==> src/rtl/phy_rx_framer_pkg.sv <==
// Shared symbol definitions for the receive framer: K-code values, FSM states
// and the symbol classifier used by the framing logic.
package phy_rx_framer_pkg;

  localparam logic [7:0] K_COM = 8'hbc;
  localparam logic [7:0] K_SKP = 8'h1c;
  localparam logic [7:0] K_STP = 8'hfb;
  localparam logic [7:0] K_SDP = 8'h5c;
  localparam logic [7:0] K_END = 8'hfd;
  localparam logic [7:0] K_IDL = 8'h7c;

  typedef enum logic [1:0] {
    S_IDLE,
    S_TLP,
    S_DLLP
  } state_e;

  typedef enum logic [2:0] {
    SYM_DATA,
    SYM_COM,
    SYM_SKP,
    SYM_STP,
    SYM_SDP,
    SYM_END,
    SYM_IDL
  } sym_e;

  // Anything that is not one of the six recognised K-codes is payload.
  function automatic sym_e classify(input logic [7:0] b);
    sym_e s;
    case (b)
      K_COM:   s = SYM_COM;
      K_SKP:   s = SYM_SKP;
      K_STP:   s = SYM_STP;
      K_SDP:   s = SYM_SDP;
      K_END:   s = SYM_END;
      K_IDL:   s = SYM_IDL;
      default: s = SYM_DATA;
    endcase
    return s;
  endfunction

endpackage

==> src/rtl/phy_rx_framer_if.sv <==
// Symbol input and framed-packet output bundle of the receive framer.
interface phy_rx_framer_if;
  logic       valid_in;
  logic [7:0] data_in;
  logic       pkt_valid;
  logic [7:0] pkt_data;
  logic       pkt_sop;
  logic       pkt_eop;
  logic       pkt_type;
  logic       pkt_abort;
  logic [7:0] control;
  logic       err;
  logic [7:0] skp_count;
  logic       link_idle;

  modport master (
    output valid_in, data_in,
    input  pkt_valid, pkt_data, pkt_sop, pkt_eop, pkt_type, pkt_abort,
    input  control, err, skp_count, link_idle
  );

  modport slave (
    input  valid_in, data_in,
    output pkt_valid, pkt_data, pkt_sop, pkt_eop, pkt_type, pkt_abort,
    output control, err, skp_count, link_idle
  );
endinterface

==> src/rtl/phy_rx_hold_reg.sv <==
// One-entry byte buffer that delays payload by one symbol so the byte before
// END can be tagged as end-of-packet.
module phy_rx_hold_reg (
  input  logic       clk_i,
  input  logic       rst_ni,
  input  logic       load_i,
  input  logic       flush_i,
  input  logic [7:0] data_i,
  output logic       full_o,
  output logic [7:0] data_o
);

  logic       full_q;
  logic [7:0] data_q;

  always_ff @(posedge clk_i or negedge rst_ni) begin
    if (!rst_ni) begin
      full_q <= 1'b0;
      data_q <= '0;
    end else if (load_i) begin
      full_q <= 1'b1;
      data_q <= data_i;
    end else if (flush_i) begin
      full_q <= 1'b0;
    end
  end

  assign full_o = full_q;
  assign data_o = data_q;

endmodule

==> src/rtl/phy_rx_framer.sv <==
// Receive framer: classifies symbols, strips fill, extracts STP/SDP..END frames
// and emits payload bytes with sop/eop/abort markers plus link status.
module phy_rx_framer
  import phy_rx_framer_pkg::*;
#(
  parameter int unsigned MAX_LEN = 16,
  parameter int unsigned LEN_W   = 5
) (
  input logic            clk_250k,
  input logic            reset_L,
  phy_rx_framer_if.slave rx
);

  state_e           state_q, state_d;
  logic [LEN_W-1:0] len_q, len_d;
  logic             first_q, first_d;
  logic             type_q, type_d;
  logic [7:0]       skp_q, skp_d;
  logic [2:0]       run_q, run_d;

  logic             pv_q, sop_q, eop_q, abort_q, err_q, idle_q;
  logic [7:0]       pd_q, ctl_q;

  logic             emit, emit_eop, abort_d, err_d, open_frame;
  logic [7:0]       ctl_d;
  logic             hold_load, hold_flush, hold_full;
  logic [7:0]       hold_data;
  sym_e             sym;

  phy_rx_hold_reg u_hold (
    .clk_i   (clk_250k),
    .rst_ni  (reset_L),
    .load_i  (hold_load),
    .flush_i (hold_flush),
    .data_i  (rx.data_in),
    .full_o  (hold_full),
    .data_o  (hold_data)
  );

  always_comb begin
    state_d    = state_q;
    len_d      = len_q;
    first_d    = first_q;
    type_d     = type_q;
    skp_d      = skp_q;
    run_d      = run_q;
    hold_load  = 1'b0;
    hold_flush = 1'b0;
    emit       = 1'b0;
    emit_eop   = 1'b0;
    abort_d    = 1'b0;
    err_d      = 1'b0;
    open_frame = 1'b0;
    ctl_d      = '0;
    sym        = classify(rx.data_in);

    if (rx.valid_in) begin
      ctl_d = (sym == SYM_DATA) ? 8'h00 : rx.data_in;

      if (sym == SYM_SKP && skp_q != 8'hff) skp_d = skp_q + 8'd1;

      if (sym == SYM_IDL) begin
        if (run_q != 3'd7) run_d = run_q + 3'd1;
      end else begin
        run_d = '0;
      end

      case (state_q)
        S_IDLE: begin
          case (sym)
            SYM_STP, SYM_SDP:  open_frame = 1'b1;
            SYM_DATA, SYM_END: err_d      = 1'b1;
            default: ;
          endcase
        end
        default: begin
          case (sym)
            SYM_DATA: begin
              // The overflowing byte and the still-held byte are both dropped.
              if (len_q == LEN_W'(MAX_LEN)) begin
                err_d      = 1'b1;
                abort_d    = ~first_q;
                hold_flush = 1'b1;
                state_d    = S_IDLE;
              end else begin
                len_d     = len_q + LEN_W'(1);
                hold_load = 1'b1;
                emit      = hold_full;
              end
            end
            SYM_END: begin
              if (len_q != '0) begin
                emit       = 1'b1;
                emit_eop   = 1'b1;
                hold_flush = 1'b1;
              end else begin
                err_d = 1'b1;
              end
              state_d = S_IDLE;
            end
            default: begin
              err_d      = 1'b1;
              abort_d    = ~first_q;
              hold_flush = 1'b1;
              state_d    = S_IDLE;
              open_frame = (sym == SYM_STP) || (sym == SYM_SDP);
            end
          endcase
        end
      endcase

      if (emit) first_d = 1'b0;

      if (open_frame) begin
        state_d = (sym == SYM_SDP) ? S_DLLP : S_TLP;
        len_d   = '0;
        first_d = 1'b1;
        type_d  = (sym == SYM_SDP);
      end
    end
  end

  always_ff @(posedge clk_250k or negedge reset_L) begin
    if (!reset_L) begin
      state_q <= S_IDLE;
      len_q   <= '0;
      first_q <= 1'b0;
      type_q  <= 1'b0;
      skp_q   <= '0;
      run_q   <= '0;
      pv_q    <= 1'b0;
      pd_q    <= '0;
      sop_q   <= 1'b0;
      eop_q   <= 1'b0;
      abort_q <= 1'b0;
      err_q   <= 1'b0;
      ctl_q   <= '0;
      idle_q  <= 1'b0;
    end else begin
      state_q <= state_d;
      len_q   <= len_d;
      first_q <= first_d;
      type_q  <= type_d;
      skp_q   <= skp_d;
      run_q   <= run_d;
      pv_q    <= emit;
      sop_q   <= emit & first_q;
      eop_q   <= emit_eop;
      abort_q <= abort_d;
      err_q   <= err_d;
      ctl_q   <= ctl_d;
      idle_q  <= (run_d >= 3'd4);
      if (emit) pd_q <= hold_data;
    end
  end

  assign rx.pkt_valid = pv_q;
  assign rx.pkt_data  = pd_q;
  assign rx.pkt_sop   = sop_q;
  assign rx.pkt_eop   = eop_q;
  assign rx.pkt_type  = type_q;
  assign rx.pkt_abort = abort_q;
  assign rx.control   = ctl_q;
  assign rx.err       = err_q;
  assign rx.skp_count = skp_q;
  assign rx.link_idle = idle_q;

endmodule

==> src/flat_wrapper.sv <==
// flat-port wrapper written by rule: the top's interface ports become plain ports
module phy_rx_framer_flat import phy_rx_framer_pkg::*;
#(
  parameter int unsigned MAX_LEN = 16,
  parameter int unsigned LEN_W   = 5
)
  (clk_250k, reset_L, rx_valid_in, rx_data_in, rx_pkt_valid, rx_pkt_data, rx_pkt_sop, rx_pkt_eop, rx_pkt_type, rx_pkt_abort, rx_control, rx_err, rx_skp_count, rx_link_idle);
  phy_rx_framer_if rx_i ();
  input logic clk_250k;
  input logic reset_L;
  input wire logic [$bits(rx_i.valid_in)-1:0] rx_valid_in;
  input wire logic [$bits(rx_i.data_in)-1:0] rx_data_in;
  output wire logic [$bits(rx_i.pkt_valid)-1:0] rx_pkt_valid;
  output wire logic [$bits(rx_i.pkt_data)-1:0] rx_pkt_data;
  output wire logic [$bits(rx_i.pkt_sop)-1:0] rx_pkt_sop;
  output wire logic [$bits(rx_i.pkt_eop)-1:0] rx_pkt_eop;
  output wire logic [$bits(rx_i.pkt_type)-1:0] rx_pkt_type;
  output wire logic [$bits(rx_i.pkt_abort)-1:0] rx_pkt_abort;
  output wire logic [$bits(rx_i.control)-1:0] rx_control;
  output wire logic [$bits(rx_i.err)-1:0] rx_err;
  output wire logic [$bits(rx_i.skp_count)-1:0] rx_skp_count;
  output wire logic [$bits(rx_i.link_idle)-1:0] rx_link_idle;
  assign rx_i.valid_in = rx_valid_in;
  assign rx_i.data_in = rx_data_in;
  assign rx_pkt_valid = rx_i.pkt_valid;
  assign rx_pkt_data = rx_i.pkt_data;
  assign rx_pkt_sop = rx_i.pkt_sop;
  assign rx_pkt_eop = rx_i.pkt_eop;
  assign rx_pkt_type = rx_i.pkt_type;
  assign rx_pkt_abort = rx_i.pkt_abort;
  assign rx_control = rx_i.control;
  assign rx_err = rx_i.err;
  assign rx_skp_count = rx_i.skp_count;
  assign rx_link_idle = rx_i.link_idle;
  phy_rx_framer #(.MAX_LEN(MAX_LEN), .LEN_W(LEN_W)) u_core (.clk_250k(clk_250k), .reset_L(reset_L), .rx(rx_i));
endmodule
==> config.mk <==
export PLATFORM = asap7
export DESIGN_NAME = phy_rx_framer_flat
export DESIGN_NICKNAME = d
export VERILOG_FILES = /design/src/rtl/phy_rx_framer_pkg.sv /design/src/rtl/phy_rx_framer_if.sv /design/src/rtl/phy_rx_hold_reg.sv /design/src/rtl/phy_rx_framer.sv /design/src/flat_wrapper.sv
export SDC_FILE = /design/constraint.sdc
export NUM_CORES = 1
export LEC_CHECK = 0
export BUFFER_PORTS_ARGS = -buffer_cell BUFx2_ASAP7_75t_R
export CORE_MARGIN = 2.5
export CORE_UTILIZATION = 63
export CORNER = BC
export CTS_BUF_LIST = BUFx4_ASAP7_75t_R
export DETAILED_ROUTE_END_ITERATION = 8
export PLACE_DENSITY = 0.9
export SLEW_MARGIN = 20
export SYNTH_ARGS = -nofsm -noshare
export SYNTH_HDL_FRONTEND = slang
export SYNTH_SLANG_ARGS = --single-unit
==> constraint.sdc <==
# times in ps, capacitances in fF
create_clock -name clk_250k -period 360 [get_ports clk_250k]
set_input_delay 18 -clock clk_250k [delete_from_list [all_inputs] [get_ports clk_250k]]
set_output_delay 18 -clock clk_250k [all_outputs]
set_load 5 [all_outputs]
Word-level counts from Yosys, hierarchy flattened
Cells that the tools add are included.
Cells by class
  add/sub/neg operators: 3
  multipliers: 0
  divide/modulo/power cells: 0
  order comparisons: 1
  equal/unequal tests: 17
  shifts and indexed selects: 0
  muxes and demuxes: 49
  bitwise logic cells: 2
  reduce and logical (&&, ||, !) cells: 15
Operators by type and width (number)
  2-to-1 mux 1 bit: 30
  == test 8 bit (second input constant): 3
  2-to-1 mux 5 bit: 4
  one-hot mux 3 bit (6 select lines): 1
  == test 8 x 7 -> 1 bit (second input constant): 2
  2-to-1 mux 8 bit: 2
  2-to-1 mux 2 bit: 5
  == test 3 bit (second input constant): 3
  2-to-1 mux 3 bit: 3
  adder 8 x 1 -> 8 bit (second input constant): 1
  == test 8 x 5 -> 1 bit (second input constant): 1
  != test 8 bit (second input constant): 1
  one-hot mux 1 bit (2 select lines): 4
  == test 3 x 2 -> 1 bit (second input constant): 2
  != test 3 bit (second input constant): 2
  AND reduction 2 bit: 3
  nonzero test 2 bit: 3
  adder 5 x 1 -> 5 bit (second input constant): 1
  == test 5 bit (second input constant): 1
  nonzero test 5 bit: 1
  AND reduction 4 bit: 1
  OR reduction 2 bit: 2
  adder 3 x 1 -> 3 bit (second input constant): 1
  >= comparator 3 bit (second input constant): 1
  other kinds (9): 9
Storage, ports and cells
  register bits: 51
  bits in latches: 0
  memory bits (writable): 0
  memory bits (read-only): 0
  input port bits: 11
  output and inout port bits: 31
  word-level logic and storage cells: 103
  memories: 0

Logic depth before layout (Yosys ltp)
Gate-level depths: netlist of the first run.
  depth after elaboration: 9
  gate-level depth with buffers: 9
  mapped depth without buffers: 6

Hierarchy
Synthesis of the first run repeated with hierarchy kept, for this count alone.
Second synthesis, totals
  cell total of the unflattened synthesis: 253
  area, all modules: 37.179 µm²
Modules (own cells, without submodules)
  phy_rx_framer: instances 1, cells each 215, area an instance 31.478 µm², seq. area each 15.163 µm²
  phy_rx_hold_reg: instances 1, cells each 38, area an instance 5.701 µm², seq. area each 3.412 µm²

Least setup slack after synthesis of the first run
OpenSTA, ideal clock, no wires.
  path kind: reg2reg
  start point: reg u_core.skp_q[2] (netlist: u_core.rx.skp_count[2])
  end point: reg u_core.skp_q[5] (netlist: u_core.rx.skp_count[5])
  library setup time: 14.7 ps
  arrival: 188.0 ps
  required time: 345.3 ps
  slack: 157.3 ps
  cell stages (with the launch flop): 7
  path buffers: 0
  clock period less this slack: 202.7 ps
  cells stage by stage: DFFASRHQNx1 > OR4x1 > OA31x2 > NAND3x1 > OR2x2 > OR5x1 > XNOR2x2
On the way
  cells in the longest elaborated chain, start to end: 3
  elaborated cells on any way between the ends: 4
  classes of those cells: add/sub: 1; eq/ne: 1; reduce/logical: 2
Ends and longest elaborated chain
  start: declaration: RTL line phy_rx_framer.sv:18  | logic [7:0] skp_q, skp_d;
  start signal: assignment: RTL line phy_rx_framer.sv:144  | skp_q <= skp_d;
  parallel branches: the longest is 3 deep, another holds adder 8 x 1 -> 8 bit
Parallel ways; which one is timed is not known.
A chain may end at the register's enable or synchronous reset.

Worst setup path after layout of the first run
  start point: in rx_data_in[6]
  end point: reg u_core.len_q[1]
On the way
  cells in the longest elaborated chain, start to end: 9
  elaborated cells on any way between the ends: 23
  classes of those cells: eq/ne: 11; mux: 6; reduce/logical: 6
Ends and longest elaborated chain
  start: declaration: RTL line flat_wrapper.sv:12  | input wire logic [$bits(rx_i.data_in)-1:0] rx_data_in;
  == test 8 x 7 -> 1 bit (tied with other cells): RTL line phy_rx_framer_pkg.sv:31  | case (b)
  one-hot mux 3 bit (6 select lines) *: RTL line phy_rx_framer_pkg.sv:31
  == test 3 bit (tied with other cells): RTL line phy_rx_framer.sv:77  | case (sym)
  OR reduction 2 bit (no line) (tied with other cells)
  2-to-1 mux 1 bit (on tied branches): RTL line phy_rx_framer.sv:77, phy_rx_framer.sv:70
  2-to-1 mux 1 bit: RTL line phy_rx_framer.sv:68  | case (state_q)
  2-to-1 mux 1 bit: RTL line phy_rx_framer.sv:57  | if (rx.valid_in) begin
  != test 2 bit (no line) (tied with other cells)
  AND reduction 4 bit (no line)
  end signal: assignment: RTL line phy_rx_framer.sv:141  | len_q <= len_d;
  end: declaration: RTL line phy_rx_framer.sv:15  | logic [LEN_W-1:0] len_q, len_d;
Every way passes the cells marked *; elsewhere a longest branch is shown, timed or not. The select of a mux whose other input is x is not followed.

==> metrics.csv, run 1 <==
metric,value,unit
status,"finished, final reports clean",
initial_utilization,67.91,%
place_congestion,0.5565,
drt_pass1_iterations,3,
fillers,243,
numCtsBuffers,5,
syn_to_final_growth,19.88,%
worstMarginPinSlew,159.1,ps
grt_use_total,5.290,%
yosysWarnings,1,
cp_data_arrival_time,266,ps
cts_tree,built,
fp.dieW,12.48,um
diodes,0,
cellLeakagePower,19.88,nW
h-tree-depth,2,
peakVddDrop,3.345,mV
timing.hold.ws,1.266,ps
cts_hold_buf,8,
worstSkewPairLatency,44,ps
die-area,155.8,sq um
critPathLaunchType,primary input,
post-place-ws,101.1,ps
pin_count,42,
avgSynthCellArea,0.1533,sq um
cts_root_buf,BUFx4,
via_count,2354,
min_path_type,primary input to flip-flop,
clock_skew,2.874,ps
wl,659,um
first_iter_violations,98,
syn_inst,230,
grt_max_degree,50,
hpwl,510.8,um
rows,26,
wl_per_cell,1.734,um
relSlewSlack,50.29,%
critical_path_class,primary input to flip-flop,
fin_ws,133.4,ps
cts.sinks,49,
first_global_vias,2141,
drc,0,
mostFrequentLayoutCells,"BUFx2, DFFASRHQNx1, TIEHIx1",
yosysSeqAreaShare,52.67,%
fin_nets,338,
die_h,12.48,um
viasPerCell,6.195,
postRouteAntennaNets,0,
port_buffers,41,
ys_types,33,
setup_viol,0,
timing_max_transition_violations_final,0,
required,400,ps
cts_resized,0,
setup-tns-final,0,ps
netlist_area,35.27,sq um
max_freq,4413,MHz
post-route-period-util,62.95,%
drive_gt1_share,32.32,%
core-area,51.93,sq um
postCtsSetupRepairBufs,0,
timing.max_cap.violations,0,
finalCriticalPeriod,226.6,ps
path_clk_slew,21,ps
ctsLongestPathBuffers,2,
rsz0062_at_grt,no,
ys_ff_latch,49,
grt_pass1_wl,1055,um
grt_overflow,0,
end_kind,flip-flop,
power_density,13380,nW/um^2
hold_viol,0,
crit_fanout,16,
## layout make-up
cell class                      instances  area, sq um  area share, %
Clock inverter                          2       0.1312         0.3103
Inverter                               46        2.012          4.759
Timing Repair Buffer                   49        3.572          8.448
Clock buffer                            6       0.6124          1.448
Sequential cell                        49        18.57          43.93
Tap cell                               52        1.516          3.586
Multi-Input combinational cell        127        13.72          32.45
Tie cell                               49        2.143          5.069
## cell families after synthesis
family | after synthesis | synth area share, %
AND/OR/NAND/NOR | 75 | 21.54
flip-flops | 49 | 52.67
buffers and inverters | 53 | 8.309
other | 1 | 0.1240
AO/OA/AOI/OAI | 46 | 14.63
XOR/XNOR | 6 | 2.728
## worst max-delay path: stages
cell	delay [ps]
BUFx2	10
BUFx2	23
XNOR2x2	28
AND4x1	17
AOI211x1	43
AND3x1	67
AOI211x1	28
OR3x2	28
## where the power goes
group | leakage [nW] | total [mW] | switching [mW] | internal (mW)
sequential | 5.41 | 0.271 | 0.0375 | 0.233
combinational | 13.9 | 0.187 | 0.103 | 0.0843
clock | 0.538 | 0.108 | 0.0651 | 0.0425
total | 19.9 | 0.566 | 0.206 | 0.360
## worst paths after layout
check / startpoint / endpoint / slack (ps) / depth (start not counted)
setup / recovery: rx_data_in[6] / u_core.len_q[1]$_DFFE_PN0P_ / 133 / 8
hold / removal: rx_data_in[7] / u_core.u_hold.data_o[7]$_DFFE_PN0P_ / 1 / 3
setup reg to reg: u_core.len_q[1]$_DFFE_PN0P_ / u_core.len_q[1]$_DFFE_PN0P_ / 134 / 5
hold reg to reg: u_core.rx.skp_count[6]$_DFFE_PN0P_ / u_core.rx.skp_count[7]$_DFFE_PN0P_ / 41 / 1
max in group asynchronous: reset_L / u_core.u_hold.data_o[7]$_DFFE_PN0P_ / 327 / 1
min in group asynchronous: reset_L / u_core.rx.pkt_data[5]$_DFFE_PN0P_ / 2 / 1
## Yosys cell counts
| cell type | number | area [sq um] |
|---|---|---|
| DFFASRHQNx1 | 49 | 18.57 |
| INVx1 | 46 | 2.012 |
| NAND2x1 | 19 | 1.662 |
| OA21x2 | 15 | 1.531 |
| AND2x2 | 12 | 1.050 |
| NOR2x1 | 11 | 0.9623 |
| AO21x1 | 10 | 0.8748 |
| AND3x1 | 8 | 0.6998 |
| OAI21x1 | 7 | 0.8165 |
| XNOR2x2 | 6 | 0.9623 |
| AND4x1 | 5 | 0.5103 |
| OR3x1 | 5 | 0.4374 |
| OA211x2 | 4 | 0.4666 |
| OR4x1 | 4 | 0.4082 |
| BUFx2 | 3 | 0.2187 |
| BUFx6f | 3 | 0.4374 |
| AND5x2 | 2 | 0.5832 |
| AO21x2 | 2 | 0.2041 |
| AO32x1 | 2 | 0.2333 |
| AOI211x1 | 2 | 0.3499 |
| AOI21x1 | 2 | 0.2333 |
| OR2x2 | 2 | 0.1750 |
| AND3x4 | 1 | 0.2041 |
| AND4x2 | 1 | 0.1166 |
| AND5x1 | 1 | 0.1166 |
| AO31x2 | 1 | 0.2333 |
| BUFx12f | 1 | 0.2624 |
| NAND3x1 | 1 | 0.1604 |
| NAND3x2 | 1 | 0.2916 |
| OA31x2 | 1 | 0.2187 |
| OR3x2 | 1 | 0.1021 |
| OR5x1 | 1 | 0.1166 |
| TIEHIx1 | 1 | 0.04374 |
## per-stage QoR
step | power (mW) | cells | utilization [%] | area [sq um]
floorplan | 0.4205 | 278 | - | 37.37
global placement | 0.4589 | 364 | 78.86 | 40.96
detailed placement | 0.4623 | 364 | 78.86 | 40.96
CTS | 0.5673 | 380 | 81.41 | 42.28
global route | 0.5849 | 380 | 81.41 | 42.28
finish | 0.5656 | 380 | 81.41 | 42.28
## per-layer routing
layer | vias up | track usage [%] | share of wire (%) | routed length, um
M1 | 886 | - | - | -
M6 | 0 | 0 | 0 | 0
M5 | 0 | 1.489 | 3.8 | 25
M2 | 1300 | 10.26 | 33 | 215
M3 | 140 | 11.05 | 52 | 345
M4 | 28 | 2.918 | 11 | 73
M7 | - | 0 | 0 | 0
## flip-flops by register name, indices dropped and copies added, names as in the netlist
signal                count
u_core.u_hold.full_o      1
u_core.state_q            2
u_core.u_hold.data_o      8
u_core.first_q            1
u_core.rx.pkt_abort       1
u_core.rx.err             1
u_core.rx.link_idle       1
u_core.len_q              5
u_core.rx.pkt_type        1
u_core.rx.pkt_sop         1
u_core.run_q              2
u_core.rx.pkt_eop         1
u_core.rx.pkt_valid       1
u_core.rx.pkt_data        8
u_core.rx.control         7
u_core.rx.skp_count       8
Power figures use the tool's default switching activity.
==> run 2, diff against run 1 <==
--- a/config.mk
+++ b/config.mk
@@ -7,11 +7,11 @@
 export LEC_CHECK = 0
 export BUFFER_PORTS_ARGS = -buffer_cell BUFx2_ASAP7_75t_R
 export CORE_MARGIN = 2.5
-export CORE_UTILIZATION = 63
+export CORE_UTILIZATION = 53
 export CORNER = BC
 export CTS_BUF_LIST = BUFx4_ASAP7_75t_R
 export DETAILED_ROUTE_END_ITERATION = 8
-export PLACE_DENSITY = 0.9
+export PLACE_DENSITY = 0.81
 export SLEW_MARGIN = 20
 export SYNTH_ARGS = -nofsm -noshare
 export SYNTH_HDL_FRONTEND = slang
==> constraint.sdc (replaced) <==
# times in ps, capacitances in fF
create_clock -name clk_250k -period 200 [get_ports clk_250k]
set_input_delay 10 -clock clk_250k [delete_from_list [all_inputs] [get_ports clk_250k]]
set_output_delay 10 -clock clk_250k [all_outputs]
set_load 5 [all_outputs]
==> run 2 against run 1 <==
  * The run now ends with hold timing unresolved
  * Total power increased by 84%
  * Hold slack got worse by 3.7 ps
  * Register-to-register slack got worse by 130 ps
  * Sequential share of layout area decreased by 3.0 points
  * Largest power group unchanged
  * Wire length increased by 4.9%
  * Flip-flop and latch count unchanged
  * Cell area grew 7.3%
  * Critical path type is now flip-flop to flip-flop
  * Die area grew 11%
  * Final cell count is 10% higher
  * Clock skew up 0.39 ps
  * Non-clock buffer count up 31
==> metrics.csv, run 2 (same netlist as run 1, synthesis figures left out) <==
metric,value,unit
finalCriticalPeriod,191.9,ps
final_common_cell,BUFx2,
core-area,63.42,sq um
grt_overflow,0,
min_path_type,primary input to async pin,
die_h,13.16,um
route.m4.wl,77,um
relSlewSlack,46.22,%
fin_cells,418,
cts_root_buf,BUFx4,
cts.sinks,49,
dr_wl_m3,348,um
viasPerCell,5.995,
cellLeakagePower,22.98,nW
end_kind,flip-flop,
post-place-ws,4.534,ps
timing.max_cap.violations,0,
drive_gt1_share,38.61,%
worstSkewPairLatency,44,ps
clock_skew,3.264,ps
port_buffers,41,
cp_data_arrival_time,224,ps
hold_viol,6,
critical_path_class,flip-flop to flip-flop,
worstMarginPinSlew,172.1,ps
violations,hold timing,
post-route-period-util,95.96,%
required,232,ps
fin_ws,8.083,ps
via_count,2506,
critPathLaunchType,flip-flop,
mostFrequentLayoutCells,"BUFx2, DFFASRHQNx1, TIEHIx1",
fillers,308,
setup-tns-final,0,ps
drc,0,
ctsLongestPathBuffers,2,
status,"complete, but fails checks",
die-area,173.1,sq um
fp.dieW,13.16,um
grt_pass1_wl,1101,um
pin_count,42,
setup_viol,0,
first_global_vias,2255,
wl_m2,239,um
path_clk_slew,23,ps
dp_cells,391,
crit_fanout,4,
max_freq,5211,MHz
fin_nets,370,
wl,691,um
numCtsBuffers,5,
power_density,22900,nW/um^2
cts_resized,0,
postRouteAntennaNets,0,
wl_per_cell,1.653,um
rows,29,
diodes,0,
syn_to_final_growth,28.69,%
timing_max_transition_violations_final,0,
initial_utilization,55.61,%
h-tree-depth,2,
cts_tree,built,
grt_max_degree,50,
drt_pass1_iterations,2,
peakVddDrop,5.303,mV
grt_use_total,4.715,%
rsz0062_at_grt,no,
place_congestion,0.5232,
hpwl,513.5,um
first_iter_violations,53,
timing.hold.ws,-2.461,ps
## run 2: changes by cell type in the layout (fill, tap and decap cells not counted), sizes merged
cell / before / now
AO31: 1 / 2
INV: 48 / 49
BUF: 55 / 85
## run 2: final timing paths
path                                                    start                                   to  slack [ps]  cells past startpoint
setup reg to reg           u_core.rx.skp_count[3]$_DFFE_PN0P_   u_core.rx.skp_count[5]$_DFFE_PN0P_           8                      6
hold / removal                                        reset_L    u_core.rx.pkt_data[4]$_DFFE_PN0P_          -2                      2
hold reg to reg                    u_core.first_q$_DFFE_PN0P_           u_core.first_q$_DFFE_PN0P_          41                      1
max in group asynchronous                             reset_L  u_core.u_hold.data_o[3]$_DFFE_PN0P_         156                      2
setup / recovery           u_core.rx.skp_count[3]$_DFFE_PN0P_   u_core.rx.skp_count[5]$_DFFE_PN0P_           8                      6
min in group clk_250k                             rx_valid_in            u_core.run_q[0]$_DFF_PN0_           3                      3
## run 2: final cells by class
cell class | instances | area [sq um] | area share, %
clock buffer | 5 | 0.5103 | 1.124
clock inverter | 3 | 0.2041 | 0.4497
inverter | 46 | 2.012 | 4.433
multi-input combinational | 128 | 14.08 | 31.03
sequential | 49 | 18.57 | 40.93
tap | 58 | 1.691 | 3.726
tie | 49 | 2.143 | 4.722
timing repair buffer | 80 | 6.167 | 13.59
## run 2: repair_timing
action,4_1_cts,5_1_grt
hold buffers,15,1
setup buffers,0,2
endpoints found under the setup margin,0,8
endpoints found under the hold margin,35,1
## run 2: power by group
group	internal, mW	leakage [nW]	switching (mW)
Sequential	0.420	5.41	0.0553
Clock	0.0674	0.511	0.121
Combinational	0.174	17.1	0.202
Total	0.661	23.0	0.378
## run 2: worst max-delay path, cell delays in order (launching register included)
cell and delay (ps):
DFFASRHQNx1 48, OR4x1 18, OA31x2 25, NAND3x2 8
OR2x2 22, OR5x1 36, XNOR2x2 23
## run 2: layer usage
metal	GRT usage, %	share of wire, %	vias to the layer above
M5	1.239	3.6	0
M4	2.184	11	33
M6	0	0	0
M2	9.765	35	1372
M7	0	0	-
M1	-	-	952
M3	9.665	50	149
## run 2: stage by stage
| stage | utilization [%] | cell area [sq um] | hold WS [ps] | power (mW) |
|---|---|---|---|---|
| 3_5_place_dp | 67.95 | 43.10 | 28.19 | 0.8539 |
| 3_3_place_gp | 67.95 | 43.10 | 28.69 | 0.8500 |
| 4_1_cts | 70.80 | 44.91 | 0.4207 | 1.041 |
| 5_1_grt | 71.56 | 45.39 | 1.477 | 1.078 |
| 2_1_floorplan | - | 37.50 | -6.904 | 0.7574 |
| 6_report | 71.56 | 45.39 | -2.461 | 1.040 |
==> run 3, diff against run 2 <==
--- a/config.mk
+++ b/config.mk
@@ -15,4 +15,6 @@
 export SLEW_MARGIN = 20
 export SYNTH_ARGS = -nofsm -noshare
 export SYNTH_HDL_FRONTEND = slang
+export SYNTH_HIERARCHICAL = 1
+export SYNTH_MINIMUM_KEEP_SIZE = 0
 export SYNTH_SLANG_ARGS = --single-unit
==> run 3 against run 2 <==
  * The run ends with setup timing unresolved
  * Wire length up 2.2%
  * Worst setup slack worse by 12 ps
  * Core utilization down 0.65 points
  * Fmax down 5.7%
  * Register-to-register slack worse by 12 ps
  * Critical endpoint is now u_core/len_q[3]$_DFFE_PN0P_
==> metrics.csv, run 3 <==
metric,value,unit
hold_viol,0,
place_congestion,0.5589,
cts_root_buf,BUFx4,
port_buffers,41,
route.m4.wl,63,um
pin_count,42,
fin_nets,394,
fillers,375,
crit_fanout,5,
cp_data_arrival_time,233,ps
power_density,25340,nW/um^2
fp.dieW,13.38,um
startpoint,u_core/len_q[1]$_DFFE_PN0P_,
critPathLaunchType,flip-flop,
yosysWarnings,34,
postRouteAntennaNets,0,
critical_path_class,flip-flop to flip-flop,
finalCriticalPeriod,203.6,ps
syn_inst,253,
hpwl,579.8,um
initial_utilization,55.19,%
swShare,38.16,%
wl_per_cell,1.590,um
peakVddDrop,6.952,mV
end_kind,flip-flop,
diodes,0,
mostFrequentLayoutCells,"INVx1, BUFx2, DFFASRHQNx1, TIEHIx1, BUFx3",
dr_wl_m3,367,um
p_sw,0.4618,mW
cellLeakagePower,24.27,nW
status,"complete, but fails checks",
avgSynthCellArea,0.1470,sq um
rsz0062_at_grt,yes,
ys_ff_latch,49,
internal-power,0.7484,mW
ctsLongestPathBuffers,2,
violations,setup timing,
fin_cells,444,
post-route-period-util,101.8,%
synth.most_common_cell,INVx1,
power_frac_seq,38.6,%
path_clk_slew,21,ps
yosysSeqAreaShare,49.96,%
clock_skew,2.722,ps
pwr-share-comb,45.8,%
rr_worst_depth,8,
clockPowerShare,15.6,%
critPathMaxStageDelay,47,ps
setup_viol,4,
power.total,1.210,mW
drc,0,
cts.sinks,49,
slowest_stage,DFFASRHQNx1,
worstMarginPinSlew,154.4,ps
die_h,13.38,um
r2r_slack,-4,ps
ys_types,34,
via_count,2588,
grt_use_total,4.853,%
yosys-top-cells-area,"DFFASRHQNx1, INVx1, AND2x2, XNOR2x2, NOR2x1",
numCtsBuffers,5,
fin_ws,-3.600,ps
dp_cells,425,
min_path_type,primary input to flip-flop,
cp-endpoint,u_core/len_q[3]$_DFFE_PN0P_,
drt_pass1_iterations,3,
final_common_cell,INVx1,
cts_tree,built,
viasPerCell,5.829,
syn_to_final_growth,28.47,%
synth-main-ff-cell,DFFASRHQNx1,
r2r_end,u_core/len_q[3]$_DFFE_PN0P_,
netlist_area,37.18,sq um
wl,706,um
r2r-start,u_core/len_q[1]$_DFFE_PN0P_,
timing.max_cap.violations,0,
wl_m2,238,um
synth_top_area_cell,DFFASRHQNx1,
multi_input_area,15.28,sq um
netlist.area_leader.share,49.96,%
synthTopCellsByCount,"INVx1, DFFASRHQNx1, AND2x2",
rows,30,
core-area,67.36,sq um
dpl-instance-area,45.99,sq um
setup-tns-final,-5.024,ps
grt_overflow,0,
die-area,178.9,sq um
relSlewSlack,51.74,%
cp_cell_sequence,AND4x2 -> AOI221x1 -> OA211x2 -> NAND2x2 -> INVx6 -> BUFx6f -> OA22x2 -> AOI211x1,
drive_gt1_share,38.54,%
max_freq,4912,MHz
grt_max_degree,50,
fin_area,47.76,sq um
grt_pass1_wl,1150,um
first_iter_violations,78,
h-tree-depth,2,
worstSkewPairLatency,43,ps
timing_max_transition_violations_final,0,
required,229,ps
regArea,18.57,sq um
ys_async_sr_fraction,100.0,%
first_global_vias,2471,
-- run 3: cell count changes after synthesis, moves of 3 or more --
| cell | change |
|---|---|
| INVx1 | +6 |
| NAND2x1 | -10 |
| AND2x2 | +5 |
| AOI21x1 | +4 |
| OR3x1 | +3 |
| AND5x1 | +3 |
| AND3x1 | +4 |
| AO21x2 | +7 |
| AO22x2 | +6 |
| OA21x2 | -11 |
-- run 3: per-layer routing --
metal	vias up	global-route usage, %	part of all wire (%)
M7	-	0	0
M6	0	0	0
M5	0	1.755	5.0
M4	34	1.436	8.9
M3	136	10.36	52
M2	1380	9.891	34
M1	1038	-	-
-- run 3: through the flow --
stage	setup WS (ps)	hold slack [ps]	util, %
global placement	-8.137	27.38	68.27
floorplan	-13.63	-6.904	-
global route	-8.804	2.914	70.91
CTS	-2.717	2.158	70.74
detailed placement	-11.65	27.51	68.27
finish	-3.600	3.242	70.91
-- run 3: power groups by stage --
stage	sequential (mW)	combinational (mW)	clock (mW)
2_1_floorplan	0.483	0.391	0
3_3_place_gp	0.477	0.523	0
3_5_place_dp	0.479	0.531	0
4_1_cts	0.467	0.552	0.190
5_1_grt	0.471	0.582	0.198
6_report	0.467	0.555	0.189
-- run 3: what timing repair did --
action                     4_1_cts  5_1_grt
gates resized for setup          4        4
hold endpoints to repair        27        0
pin swaps                        0        4
setup endpoints to repair       25       23
hold buffers                     9        0
setup buffers                    2        0
-- run 3: worst min-delay path by stage --
stage | start | end | slack (ps) | cells after the start
detailed placement | rx_data_in[1] | u_core/rx.control[1]$_DFF_PN0_ | 28 | 2
global placement | rx_data_in[1] | u_core/rx.control[1]$_DFF_PN0_ | 27 | 2
CTS | rx_data_in[2] | u_core/rx.control[2]$_DFF_PN0_ | 2 | 4
finish | rx_data_in[2] | u_core/rx.control[2]$_DFF_PN0_ | 3 | 4
floorplan | reset_L | u_core/first_q$_DFFE_PN0P_ | -7 | 0
global route | rx_data_in[2] | u_core/rx.control[2]$_DFF_PN0_ | 3 | 4
-- run 3: cells by family (layout without fill, tap and decap cells) --
group                     count (synthesis)  in the layout  synth area share (%)
buffers and inverters                    62            146                 8.980
and+or+nand+nor                          80             80                 20.63
DFF                                      49             49                 49.96
AOI/OAI and AO/OA                        52             52                 16.75
other                                     2             49                0.2353
xor gates and xnor gates                  8              8                 3.451
-- run 3: area by class of cell --
| class | instances | area share [%] |
|---|---|---|
| clock buffers | 5 | 1.068 |
| clock inverters | 3 | 0.4579 |
| flip-flops and latches | 49 | 38.89 |
| multi-input cells | 140 | 31.99 |
| inverters | 54 | 5.220 |
| tie cells | 49 | 4.487 |
| repair buffers | 84 | 14.22 |
| well taps | 60 | 3.663 |
-- run 3: worst max-delay path, delay by kind of cell (launching register included) --
| family | cells | cell delay (ps) |
|---|---|---|
| AOI/OAI and AO/OA | 4 | 76 |
| buffers and inverters | 2 | 22 |
| DFF | 1 | 47 |
| and+or+nand+nor | 2 | 43 |
